File: config.mk
export PLATFORM = asap7
export DESIGN_NAME = spi_slave
export DESIGN_NICKNAME = d
export VERILOG_FILES = /design/src/rtl/spi_slave.sv
export SDC_FILE = /design/constraint.sdc
export NUM_CORES = 1
export LEC_CHECK = 0
export ABC_AREA = 1
export BUFFER_PORTS_ARGS = -buffer_cell BUFx2_ASAP7_75t_R
export CAP_MARGIN = 20
export CORE_AREA = 2.5 2.5 11.6 11.8
export CORNER = WC
export CTS_BUF_LIST = BUFx4_ASAP7_75t_R BUFx8_ASAP7_75t_R BUFx16f_ASAP7_75t_R
export CTS_CLUSTER_DIAMETER = 40
export DETAILED_ROUTE_END_ITERATION = 10
export DIE_AREA = 0 0 14.1 14.3
export PLACE_DENSITY = 0.69
export SYNTH_ARGS = -nofsm -noshare
export SYNTH_HDL_FRONTEND = slang
export SYNTH_SLANG_ARGS = --single-unit
File: constraint.sdc
# times in ps, capacitances in fF
create_clock -name clk -period 566 [get_ports clk]
set_input_delay 28.3 -clock clk [delete_from_list [all_inputs] [get_ports clk]]
set_output_delay 28.3 -clock clk [all_outputs]
set_load 1 [all_outputs]
File: src/rtl/spi_slave.sv
// spi_slave: mode-0 MSB-first SPI responder, one DATA_LENGTH frame per CS_n.
// Ports: spi_* bus pins, tx_* one-word TX buffer, rx_* word pulse, status.
module spi_slave #(
  parameter int DATA_LENGTH = 8,
  parameter int SYNC_STAGES = 2,
  parameter logic [DATA_LENGTH-1:0] TX_DEFAULT = '0
) (
  input  logic                   clk,
  input  logic                   rst_n,
  input  logic                   spi_sck,
  input  logic                   spi_cs_n,
  input  logic                   spi_mosi,
  output logic                   spi_miso,
  input  logic [DATA_LENGTH-1:0] tx_data,
  input  logic                   tx_valid,
  output logic                   tx_ready,
  output logic [DATA_LENGTH-1:0] rx_data,
  output logic                   rx_valid,
  output logic                   busy,
  output logic                   frame_err,
  output logic                   tx_underrun
);

  localparam int CW = $clog2(DATA_LENGTH + 1);
  localparam logic [CW-1:0] LAST = CW'(DATA_LENGTH);

  typedef enum logic [1:0] {
    IDLE,
    SHIFT,
    WAIT_CS
  } state_t;

  state_t state;

  logic [SYNC_STAGES-1:0] sck_sync;
  logic [SYNC_STAGES-1:0] cs_sync;
  logic [SYNC_STAGES-1:0] mosi_sync;
  logic                   sck_prev;
  logic                   cs_prev;
  logic [SYNC_STAGES:0]   fill;
  logic                   armed;

  logic sck_s, cs_s, mosi_s;
  logic sck_rise, sck_fall;
  logic cs_rise, cs_fall;

  logic [DATA_LENGTH-1:0] shift_tx;
  logic [DATA_LENGTH-1:0] shift_rx;
  logic [DATA_LENGTH-1:0] rx_next;
  logic [CW-1:0]          bit_cnt;
  logic [CW-1:0]          cnt_next;
  logic [DATA_LENGTH-1:0] buf_data;
  logic                   buf_full;
  logic                   tx_accept;

  assign sck_s  = sck_sync[SYNC_STAGES-1];
  assign cs_s   = cs_sync[SYNC_STAGES-1];
  assign mosi_s = mosi_sync[SYNC_STAGES-1];

  assign sck_rise = sck_s & ~sck_prev;
  assign sck_fall = ~sck_s & sck_prev;
  assign cs_rise  = cs_s & ~cs_prev;
  // A CS_n fall only counts once the bus has been seen idle after reset,
  // so a frame already in flight at reset release is ignored.
  assign cs_fall  = armed & ~cs_s & cs_prev;

  assign rx_next   = {shift_rx[DATA_LENGTH-2:0], mosi_s};
  assign cnt_next  = bit_cnt + 1'b1;
  assign tx_ready  = ~buf_full;
  assign tx_accept = tx_valid & ~buf_full;

  always_ff @(posedge clk or negedge rst_n) begin
    if (!rst_n) begin
      sck_sync  <= '0;
      cs_sync   <= '1;
      mosi_sync <= '0;
      sck_prev  <= 1'b0;
      cs_prev   <= 1'b1;
      fill      <= '0;
      armed     <= 1'b0;
    end else begin
      sck_sync  <= {sck_sync[SYNC_STAGES-2:0], spi_sck};
      cs_sync   <= {cs_sync[SYNC_STAGES-2:0], spi_cs_n};
      mosi_sync <= {mosi_sync[SYNC_STAGES-2:0], spi_mosi};
      sck_prev  <= sck_s;
      cs_prev   <= cs_s;
      // fill marks when reset values have drained out of the chain
      fill      <= {fill[SYNC_STAGES-1:0], 1'b1};
      armed     <= armed | (fill[SYNC_STAGES] & cs_s);
    end
  end

  always_ff @(posedge clk or negedge rst_n) begin
    if (!rst_n) begin
      state       <= IDLE;
      spi_miso    <= 1'b0;
      rx_data     <= '0;
      rx_valid    <= 1'b0;
      busy        <= 1'b0;
      frame_err   <= 1'b0;
      tx_underrun <= 1'b0;
      shift_tx    <= '0;
      shift_rx    <= '0;
      bit_cnt     <= '0;
      buf_data    <= '0;
      buf_full    <= 1'b0;
    end else begin
      rx_valid    <= 1'b0;
      frame_err   <= 1'b0;
      tx_underrun <= 1'b0;

      unique case (state)
        IDLE: begin
          if (cs_fall) begin
            state   <= SHIFT;
            busy    <= 1'b1;
            bit_cnt <= '0;
            if (buf_full) begin
              shift_tx <= buf_data;
              spi_miso <= buf_data[DATA_LENGTH-1];
              buf_full <= 1'b0;
            end else begin
              shift_tx    <= TX_DEFAULT;
              spi_miso    <= TX_DEFAULT[DATA_LENGTH-1];
              tx_underrun <= 1'b1;
            end
          end
        end
        SHIFT: begin
          if (cs_rise) begin
            state     <= IDLE;
            busy      <= 1'b0;
            spi_miso  <= 1'b0;
            frame_err <= 1'b1;
          end else if (sck_rise) begin
            shift_rx <= rx_next;
            bit_cnt  <= cnt_next;
            if (cnt_next == LAST) begin
              rx_data  <= rx_next;
              rx_valid <= 1'b1;
              state    <= WAIT_CS;
            end
          end else if (sck_fall && bit_cnt < LAST) begin
            shift_tx <= shift_tx << 1;
            spi_miso <= shift_tx[DATA_LENGTH-2];
          end
        end
        WAIT_CS: begin
          if (cs_rise) begin
            state    <= IDLE;
            busy     <= 1'b0;
            spi_miso <= 1'b0;
          end
        end
        default: state <= IDLE;
      endcase

      // accept never overlaps the frame-start drain: it needs an empty buffer
      if (tx_accept) begin
        buf_data <= tx_data;
        buf_full <= 1'b1;
      end
    end
  end

endmodule

# Yosys cells after proc, flatten, opt, wreduce, memory -nomap -nowiden

Index checks and enable logic that the tools add are counted.

Flip-flop bits (word level): 54
Output and inout port bits: 14
Word-level logic and storage cells: 102

$add $sub $neg: 1
Order comparisons: 1
Equal/unequal tests: 14
Multiplexer cells: 37
Bitwise operators: 14
Reductions and logical operators: 16

Operators with widths:

| cell                  | count |
|---|---|
| $mux W7               | 5 |
| $mux W1               | 19 |
| $pmux W7 S2           | 1 |
| $mux W4               | 3 |
| $ne A2 B2 Y1 const B  | 6 |
| $ne A3 B3 Y1 const B  | 4 |
| $reduce_and A4 Y1     | 3 |
| $mux W2               | 5 |
| $reduce_and A5 Y1     | 2 |
| $pmux W4 S2           | 1 |
| $reduce_bool A2 Y1    | 4 |
| $and A1 B1 Y1         | 7 |
| $not A1 Y1            | 6 |
| $pmux W2 S3           | 1 |
| $reduce_and A3 Y1     | 2 |
| $add A4 B1 Y4 const B | 1 |
| $eq A4 B4 Y1 const B  | 1 |
| $lt A4 B4 Y1 const B  | 1 |
| $pmux W1 S3           | 1 |
| $reduce_bool A3 Y1    | 1 |
| $eq A2 B1 Y1 const B  | 1 |
| $eq A2 B2 Y1 const B  | 1 |
| $logic_not A2 Y1      | 1 |
| $ne A2 B1 Y1 const B  | 1 |
| 5 further kinds       | 5 |

# Depth between registers and ports, before layout

Gate-level depths: netlist of the first run.

Depth in word-level cells: 7
Depth in mapped cells: 8

# Worst setup path after synthesis of the first run

OpenSTA, ideal clock, no wires.

Path type: register to register
From: reg state[1]
To: reg shift_tx[0]
Setup time: 36.3 ps
Data arrival time: 357.2 ps
Path slack: 172.5 ps
Cell stages (with the launch flop): 9
Buffers on the path: 1
Period minus slack after synthesis: 393.5 ps
Cells stage by stage: DFFASRHQNx1 > INVx1 > NOR2x1 > NAND2x2 > OAI21x1 > BUFx4f > INVx4 > OAI21x1 > NAND2x1

Word-level cells in the longest chain between the ends: 3

Ends and longest elaborated chain:

| element                                                                    | RTL line | text |
|---|---|---|
| from (decl)                                                                | 33       | `state_t state;` |
| from (signal assigned)                                                     | 95       | `state <= IDLE;` |
| from (signal assigned)                                                     | 115      | `state <= SHIFT;` |
| from (signal assigned)                                                     | 131      | `state <= IDLE;` |
| $eq A2 B1 Y1 / $logic_not A2 Y1 (equally long branches)                    | 112      | `unique case (state)` |
| $ne A2 B2 Y1 (no source line) / $reduce_bool A2 Y1 (equally long branches) | --       |  |
| $reduce_and A5 Y1 (no source line)                                         | --       |  |
| to (signal assigned)                                                       | 119      | `shift_tx <= buf_data;` |
| to (signal assigned)                                                       | 144      | `shift_tx <= shift_tx << 1;` |
| to (decl)                                                                  | 47       | `logic [DATA_LENGTH-1:0] shift_tx;` |

Parallel ways exist; a longest one is shown, timed or not.
A chain may end at the register's enable or synchronous reset.

# Worst setup path after layout of the first run

From: reg state[0]
To: reg shift_tx[3]

The elaborated chain is that of the path after synthesis.

==> results of run 1 <==
-- flip-flops by register name, summed over array words and instances, names as in the netlist, 2 cells and up --
signal	flops
sck_sync	2
bit_cnt	4
shift_rx	7
fill	3
shift_tx	7
mosi_sync	2
state	2
buf_data	8
rx_data	8
cs_sync	2
-- what timing repair did --
action | 4_1_cts | 5_1_grt
endpoints found under the setup margin | 0 | 0
hold buffers | 30 | 0
hold endpoints to repair | 45 | 0
resized for setup | 0 | 0
-- worst max path at each step --
| stage | from | end | slack, ps | depth (start not counted) |
|---|---|---|---|---|
| CTS | state[0]$_DFFE_PN0P_ | shift_tx[3]$_DFFE_PN0P_ | 81 | 7 |
| finish | state[0]$_DFFE_PN0P_ | shift_tx[3]$_DFFE_PN0P_ | 81 | 7 |
| detailed placement | state[0]$_DFFE_PN0P_ | shift_tx[0]$_DFFE_PN0P_ | 87 | 7 |
| floorplan | state[1]$_DFFE_PN0P_ | shift_tx[0]$_DFFE_PN0P_ | 172 | 8 |
| global route | state[0]$_DFFE_PN0P_ | shift_tx[3]$_DFFE_PN0P_ | 53 | 7 |
| global placement | state[0]$_DFFE_PN0P_ | shift_tx[1]$_DFFE_PN0P_ | 99 | 7 |
-- power breakdown --
part	switching (mW)	total, mW	leakage (nW)	internal [mW]
Sequential	0.0193	0.118	117	0.0988
Clock	0.0256	0.0437	12.6	0.0180
Combinational	0.0520	0.0914	289	0.0391
Total	0.0969	0.253	418	0.156
-- tightest hold or removal path, stage by stage --
cell	delay (ps)
BUFx2	23
BUFx2	26
BUFx2	26
BUFx2	26
-- routing by layer --
metal,vias to the layer above,track usage,part of all wire
M7,-,0,0
M6,0,0,0
M5,0,0.01096,0.031
M4,18,0.01504,0.077
M3,89,0.07219,0.47
M2,1202,0.09298,0.41
M1,979,-,-
-- layout by cell type (no fill, tap or decap), drive strengths merged --
master / instances
BUF: 67
TIEHI: 55
DFFASRHQN: 54
INV: 52
NAND2: 51
NOR2: 40
OAI21: 24
AO21: 19
NAND3: 9
AOI21: 3
AND2: 2
AND3: 2
XOR2: 2
NOR3: 1
OAI22: 1
AOI22: 1
-- cells by family after synthesis --
group | synth area share
AOI/OAI and AO/OA | 0.1308
xor gates and xnor gates | 0.008085
buffers and inverters | 0.08085
DFF | 0.5160
other | 0.001103
and+or+nand+nor | 0.2631
-- layout make-up --
cell class | count | area, µm² | area share
clock buffer | 7 | 0.7144 | 0.01480
multi-input combinational | 155 | 15.95 | 0.3304
inverter | 51 | 2.347 | 0.04863
tie | 55 | 2.406 | 0.04983
timing repair buffer | 60 | 4.389 | 0.09091
sequential | 54 | 20.47 | 0.4240
tap | 66 | 1.925 | 0.03987
clock inverter | 1 | 0.07290 | 0.001510
==> impl_metrics.ini, run 1 <==
[status]
status = finished, final reports clean

[setup_path]
reg2reg_slack_ps = 81
critical_path.top_delay_family = buffers and inverters
path_buf_inv = 3
endpoint_kind = flop
crit_type = reg2reg
r2r-start = state[0]$_DFFE_PN0P_
cp-start-kind = flop
worstPathArrival_ps = 539
crit_chain = INVx3 > NAND2x2 > BUFx2 > NOR2x2 > INVx2 > NAND3x1 > NAND2x1
crit_fanout = 16
critPathMaxStageDelay_ps = 128
cp_slowest_cell = DFFASRHQNx1
reg2reg_depth = 7
cp.required_ps = 620
regToRegEndpoint = shift_tx[3]$_DFFE_PN0P_

[yosys]
synth_most_common_cell = DFFASRHQNx1
netlist_area_um2 = 39.67
syn_inst = 267
yosys_register_bits = 54
netlist_top_cells_area = DFFASRHQNx1 (52%), NAND2x1 (9.9%), NOR2x1 (8.2%)
synth_largest_area_cell = DFFASRHQNx1
synthArstFlopShare = 1.000
netlist_top_cells_count = DFFASRHQNx1 (54), INVx1 (46), NAND2x1 (45)
syn_avg_cell_area_um2 = 0.1486
ys.flop_type = DFFASRHQNx1
ys_seq_area_frac = 0.5160
netlist.area_leader.share = 0.5160
yosysUniqueCellTypes = 24
ys_warn_count = 1

[clock_tree]
clockBufferDepth = 2
cts-buffers-inserted = 5
clock_latency_ps = 84
cts_setup_buffers = 0
cts_tree = done
htree_levels = 2
cts_root_buffer = BUFx4
clock_sinks = 54
path_clk_slew_ps = 43

[min_path]
hp-start = spi_sck
min_to = sck_sync[0]$_DFF_PN0_
holdPathStages = 4
hp-class = in2reg

[detailed_routing]
wl_m3_um = 288
wl_per_cell_um = 1.352
firstDrtPassIters = 3
via_count = 2288
viasPerCell = 5.096
first_iter_violations = 77
wl_m4_um = 47
postRouteAntennaNets = 0
wl_m2_um = 251
routed_wl_um = 607
drc = 0

[place]
gp_congestion = 0.5763
hpwl_um = 463.9
post_dp_cell_area_um2 = 45.30
dp_slack_ps = 86.96
port_buffers = 27
post-place-cells = 411

[flow_run]
maxCapViolCount = 0

[global_routing]
grt_pass1_wl_um = 1048
grt_pass1_vias = 2180
grt_usage = 0.03910
grt_start_max_net_pins = 32
grt.overflow.total = 0

[die]
rows = 33
start_util = 0.4937
fp.dieW_um = 14.10
io_pins = 28
core_region_area_um2 = 80.35
die_h_um = 14.30
die-area_um2 = 201.6

[finish]
final_util = 0.6008
finalNetCount = 396
fin_area_um2 = 48.27
final_layout_size_suffix_gt1_frac = 0.2402
area_growth_pct = 21.68
antenna_cells = 0
n_fill_cell = 474
fin_cells = 449

[sta]
fin_crit_sh = 0.8565
timing.hold.ws_ps = 16.61
finClkSkew_ps = 6.326
min_period_ps = 484.8
fin_tns_setup_ps = 0
slew_viol_final = 0
rsz0062_at_grt = no
clock.fmax_mhz = 2063
relSlewSlack = 0.3429
hold_violations = 0
setup-violations-final = 0
setup_ws_ps = 81.22
worst_pin_slew_ps = 210.3

[power_and_ir_drop]
leakage_nw = 418.2
p_per_area_nw_per_um2 = 5247
irDropWorstVdd_mv = 1.531
finalPower_mw = 0.2533
No activity file was read; power rests on OpenSTA's default activity.
==> run 2: changes to the inputs <==
--- a/config.mk
+++ b/config.mk
@@ -8,12 +8,12 @@
 export ABC_AREA = 1
 export BUFFER_PORTS_ARGS = -buffer_cell BUFx2_ASAP7_75t_R
 export CAP_MARGIN = 20
-export CORE_AREA = 2.5 2.5 11.6 11.8
+export CORE_AREA = 1 1 10.1 10.3
 export CORNER = WC
 export CTS_BUF_LIST = BUFx4_ASAP7_75t_R BUFx8_ASAP7_75t_R BUFx16f_ASAP7_75t_R
 export CTS_CLUSTER_DIAMETER = 40
 export DETAILED_ROUTE_END_ITERATION = 10
-export DIE_AREA = 0 0 14.1 14.3
+export DIE_AREA = 0 0 11.1 11.3
 export PLACE_DENSITY = 0.69
 export SYNTH_ARGS = -nofsm -noshare
 export SYNTH_HDL_FRONTEND = slang
==> run 2 against run 1 <==
Net effect: worst hold slack got worse by 0.26 ps; non-clock buffer count did not move; utilization fell by 2.1 points; critical path type unchanged; largest power group unchanged.
==> impl_metrics.ini, run 2 (same netlist as run 1, synthesis figures left out) <==
[status]
status = finished, final reports clean

[setup_path]
critPathMaxStageDelay_ps = 128
path_buf_inv = 3
regToRegEndpoint = shift_tx[1]$_DFFE_PN0P_
reg2reg_depth = 7
r2r-start = state[0]$_DFFE_PN0P_
crit_type = reg2reg
worstPathArrival_ps = 537
cp_slowest_cell = DFFASRHQNx1
cp.required_ps = 621
reg2reg_slack_ps = 84
crit_cells = 7
crit_chain = INVx3 > NAND2x2 > BUFx2 > NOR2x2 > INVx2 > NAND3x1 > NAND2x1
cp-start-kind = flop
crit_fanout = 16
critical_path.top_delay_family = buffers and inverters
endpoint_kind = flop

[min_path]
min_to = mosi_sync[0]$_DFF_PN0_
hp-class = in2reg
holdPathStages = 4
hp-start = spi_mosi

[clock_tree]
clock_latency_ps = 84
cts-buffers-inserted = 5
path_clk_slew_ps = 43
clockBufferDepth = 2
cts_root_buffer = BUFx4
cts_tree = done
htree_levels = 2
clock_sinks = 54
cts_setup_buffers = 0

[power_and_ir_drop]
finalPower_mw = 0.2524
p_per_area_nw_per_um2 = 5224
irDropWorstVdd_mv = 1.364
leakage_nw = 418.0

[finish]
finalNetCount = 396
final_layout_size_suffix_gt1_frac = 0.2402
layout_common_cells = BUFx2 (59), TIEHIx1 (55), DFFASRHQNx1 (54)
fin_area_um2 = 48.32
n_fill_cell = 464
final_util = 0.5802
area_growth_pct = 21.79
largestRegisters = buf_data (8), rx_data (8)
antenna_cells = 0
layout.cells.most_common = BUFx2

[global_routing]
grt_start_max_net_pins = 32
grt_pass1_wl_um = 976
grt_usage = 0.06030
grt_pass1_vias = 2227
grt.overflow.total = 0

[detailed_routing]
firstDrtPassIters = 3
wl_m4_um = 36
first_iter_violations = 29
routed_wl_um = 567
via_count = 2367
postRouteAntennaNets = 0
drc = 0
viasPerCell = 5.248
wl_m2_um = 220
wl_per_cell_um = 1.257
wl_m3_um = 288

[die]
io_pins = 28
fp.dieW_um = 11.10
die-area_um2 = 125.4
start_util = 0.4764
rows = 34
core_region_area_um2 = 83.28
die_h_um = 11.30

[sta]
rsz0062_at_grt = no
slew_viol_final = 0
relSlewSlack = 0.3416
finClkSkew_ps = 6.013
min_period_ps = 482.1
clock.fmax_mhz = 2074
timing.hold.ws_ps = 16.35
fin_tns_setup_ps = 0
fin_crit_sh = 0.8518
worst_pin_slew_ps = 210.7
setup-violations-final = 0
hold_violations = 0

[place]
port_buffers = 27
gp_congestion = 0.5307
post_dp_cell_area_um2 = 45.36
hpwl_um = 421.3

[flow_run]
maxCapViolCount = 0
## run 2: cell count changes in the layout (fill, tap and decap cells not counted)
cell | before | now
INVx2 | 3 | 4
INVx5 | 0 | 1
INVx3 | 2 | 1
BUFx4 | 7 | 6
## run 2: how the worst max path moves through the flow
stage                                    start                      end
after floorplan           state[1]$_DFFE_PN0P_  shift_tx[0]$_DFFE_PN0P_
after global placement    state[0]$_DFFE_PN0P_  shift_tx[0]$_DFFE_PN0P_
after detailed placement  state[0]$_DFFE_PN0P_  shift_tx[1]$_DFFE_PN0P_
after CTS                 state[0]$_DFFE_PN0P_  shift_tx[1]$_DFFE_PN0P_
after global routing      state[0]$_DFFE_PN0P_  shift_tx[2]$_DFFE_PN0P_
final                     state[0]$_DFFE_PN0P_  shift_tx[1]$_DFFE_PN0P_
## run 2: routing by layer
layer  track usage  share of wire
M2          0.1289           0.39
M3          0.1246           0.51
M4         0.01970          0.063
M5         0.02218          0.039
M6               0              0
M7               0              0
## run 2: layout make-up
class	instances	area, µm²	area share
clock inverter	2	0.1604	0.003319
clock buffer	6	0.6124	0.01267
timing repair buffer	60	4.389	0.09083
sequential	54	20.47	0.4237
tie	55	2.406	0.04979
tap	68	1.983	0.04104
inverter	51	2.347	0.04858
multi-input combinational	155	15.95	0.3301
## run 2: worst min-delay path, cell delays in order
cell and delay [ps]:
BUFx2 23, BUFx2 26, BUFx2 26, BUFx2 26
## run 2: timing repair
item                      in CTS  in global routing
resized for setup              0                  0
hold buffers                  30                  0
hold endpoints to repair      45                  0
## run 2: stage by stage
stage	instances	setup WS, ps
2_1_floorplan	321	172.5
3_3_place_gp	413	96.53
3_5_place_dp	413	85.79
4_1_cts	451	80.12
5_1_grt	451	62.40
6_report	451	83.89
## run 2: where the power goes
| group | total, mW | internal [mW] | switching (mW) | leakage (nW) |
|---|---|---|---|---|
| clock | 0.0428 | 0.0163 | 0.0265 | 12.4 |
| sequential | 0.118 | 0.0988 | 0.0192 | 117 |
| combinational | 0.0915 | 0.0392 | 0.0520 | 289 |
| total | 0.252 | 0.154 | 0.0977 | 418 |
==> run 3: changes to the inputs <==
--- a/config.mk
+++ b/config.mk
@@ -15,6 +15,7 @@
 export DETAILED_ROUTE_END_ITERATION = 10
 export DIE_AREA = 0 0 11.1 11.3
 export PLACE_DENSITY = 0.69
+export REMOVE_ABC_BUFFERS = 1
 export SYNTH_ARGS = -nofsm -noshare
 export SYNTH_HDL_FRONTEND = slang
 export SYNTH_SLANG_ARGS = --single-unit
==> run 3 against run 2 <==
Net effect: combinational power grew 0.4%; worst setup slack worse by 5.5 ps; clock skew is 0.89 ps higher; critical path depth unchanged; utilization about the same; via count increased by 1.4%; worst hold slack worse by 14 ps; critical endpoint is now shift_tx[4]$_DFFE_PN0P_; sequential power hardly changed.
==> impl_metrics.ini, run 3 (same netlist as run 1, synthesis figures left out) <==
[detailed_routing]
postRouteAntennaNets = 0
wl_per_cell_um = 1.320
wl_m2_um = 240
firstDrtPassIters = 3
viasPerCell = 5.333
via_count = 2400
wl_m4_um = 34
wl_m3_um = 296
first_iter_violations = 60
routed_wl_um = 594
drc = 0

[finish]
final_util = 0.5800
n_fill_cell = 453
fin_area_um2 = 48.30
final_layout_size_suffix_gt1_frac = 0.2382
fin_cells = 450
antenna_cells = 0
finalNetCount = 395
layout_common_cells = BUFx2 (58), TIEHIx1 (55), DFFASRHQNx1 (54)
largestRegisters = buf_data (8), rx_data (8)
area_growth_pct = 21.76
layout.cells.most_common = BUFx2

[sta]
clock.fmax_mhz = 2051
min_period_ps = 487.6
slew_viol_final = 0
fin_crit_sh = 0.8615
hold_violations = 0
fin_tns_setup_ps = 0
worst_pin_slew_ps = 185.8
timing.hold.ws_ps = 2.042
rsz0062_at_grt = no
setup-violations-final = 0
finClkSkew_ps = 6.902
relSlewSlack = 0.4194

[global_routing]
grt_pass1_wl_um = 1031
grt_pass1_vias = 2344
grt_usage = 0.06411
grt_start_max_net_pins = 28
grt.overflow.total = 0

[place]
gp_congestion = 0.5395
port_buffers = 27
hpwl_um = 427.8
post-place-cells = 413
post_dp_cell_area_um2 = 45.42

[die]
start_util = 0.4764
fp.dieW_um = 11.10
io_pins = 28
rows = 34
core_region_area_um2 = 83.28
die_h_um = 11.30
die-area_um2 = 125.4

[setup_path]
crit_fanout = 16
critPathMaxStageDelay_ps = 128
cp.required_ps = 621
cp_slowest_cell = DFFASRHQNx1
cp-start-kind = flop
crit_type = reg2reg
endpoint_kind = flop
crit_chain = INVx3 > NAND2x2 > BUFx2 > NOR2x2 > INVx2 > NAND3x1 > NAND2x1
worstPathArrival_ps = 543

[power_and_ir_drop]
intPower_mw = 0.1543
net-switching-power_mw = 0.09893
irDropWorstVdd_mv = 1.808
pwr-share-comb = 0.362
p_per_area_nw_per_um2 = 5250
leakage_nw = 418.5
power_frac_seq = 0.466
clockPowerShare = 0.172
switching_share = 0.3901

[flow_run]
maxCapViolCount = 0

[clock_tree]
clockBufferDepth = 2
cts_tree = done
path_clk_slew_ps = 45
clock_sinks = 54
cts_root_buffer = BUFx4
htree_levels = 2
clock_latency_ps = 85
cts_resized = 0
ctsHoldBuffers = 29
cts_setup_buffers = 0
cts-buffers-inserted = 5

[status]
status = finished, final reports clean

[min_path]
hp-class = in2async
run 3: metal layers:
| layer | global-route usage | part of all wire | vias to the layer above |
|---|---|---|---|
| M7 | 0 | 0 | - |
| M6 | 0 | 0 | 0 |
| M5 | 0.02150 | 0.039 | 0 |
| M4 | 0.02099 | 0.057 | 26 |
| M3 | 0.1288 | 0.50 | 79 |
| M2 | 0.1432 | 0.40 | 1318 |
| M1 | - | - | 977 |
run 3: stage by stage:
stage / setup WS (ps) / total power [mW]
final: 78.41 / 0.2536
after global routing: 60.02 / 0.2642
after CTS: 79.15 / 0.2551
after detailed placement: 84.95 / 0.2097
after global placement: 95.63 / 0.2085
after floorplan: 89.97 / 0.1945
run 3: worst paths after layout:
kind	from	end	slack (ps)	depth (start not counted)
max in group asynchronous	rst_n	shift_tx[3]$_DFFE_PN0P_	435	5
worst min-delay path	rst_n	cs_prev$_DFF_PN1_	2	4
worst min register to register	fill[1]$_DFF_PN0_	fill[2]$_DFF_PN0_	67	1
min in group clk	spi_cs_n	cs_sync[0]$_DFF_PN1_	16	4
worst max register to register	state[0]$_DFFE_PN0P_	shift_tx[4]$_DFFE_PN0P_	78	7
worst max-delay path	state[0]$_DFFE_PN0P_	shift_tx[4]$_DFFE_PN0P_	78	7
run 3: worst max-delay path: cells and delay by family (launching register included):
family / cells / cell delay, ps
DFF: 1 / 128
buffers and inverters: 3 / 175
and+or+nand+nor: 4 / 152
run 3: cell type report:
type,instances,area [µm²],area share
Inverter,51,2.347,0.04860
Sequential cell,54,20.47,0.4238
Tie cell,55,2.406,0.04980
Timing Repair Buffer,59,4.374,0.09055
Tap cell,68,1.983,0.04105
Clock buffer,6,0.6124,0.01268
Clock inverter,2,0.1604,0.003320
Multi-Input combinational cell,155,15.95,0.3302
run 3: power by group through the flow:
stage	registers [mW]	clock network [mW]	logic [mW]
2_1_floorplan	0.118	0	0.0766
3_3_place_gp	0.120	0	0.0883
3_5_place_dp	0.120	0	0.0892
4_1_cts	0.118	0.0448	0.0922
5_1_grt	0.120	0.0466	0.0978
6_report	0.118	0.0436	0.0919
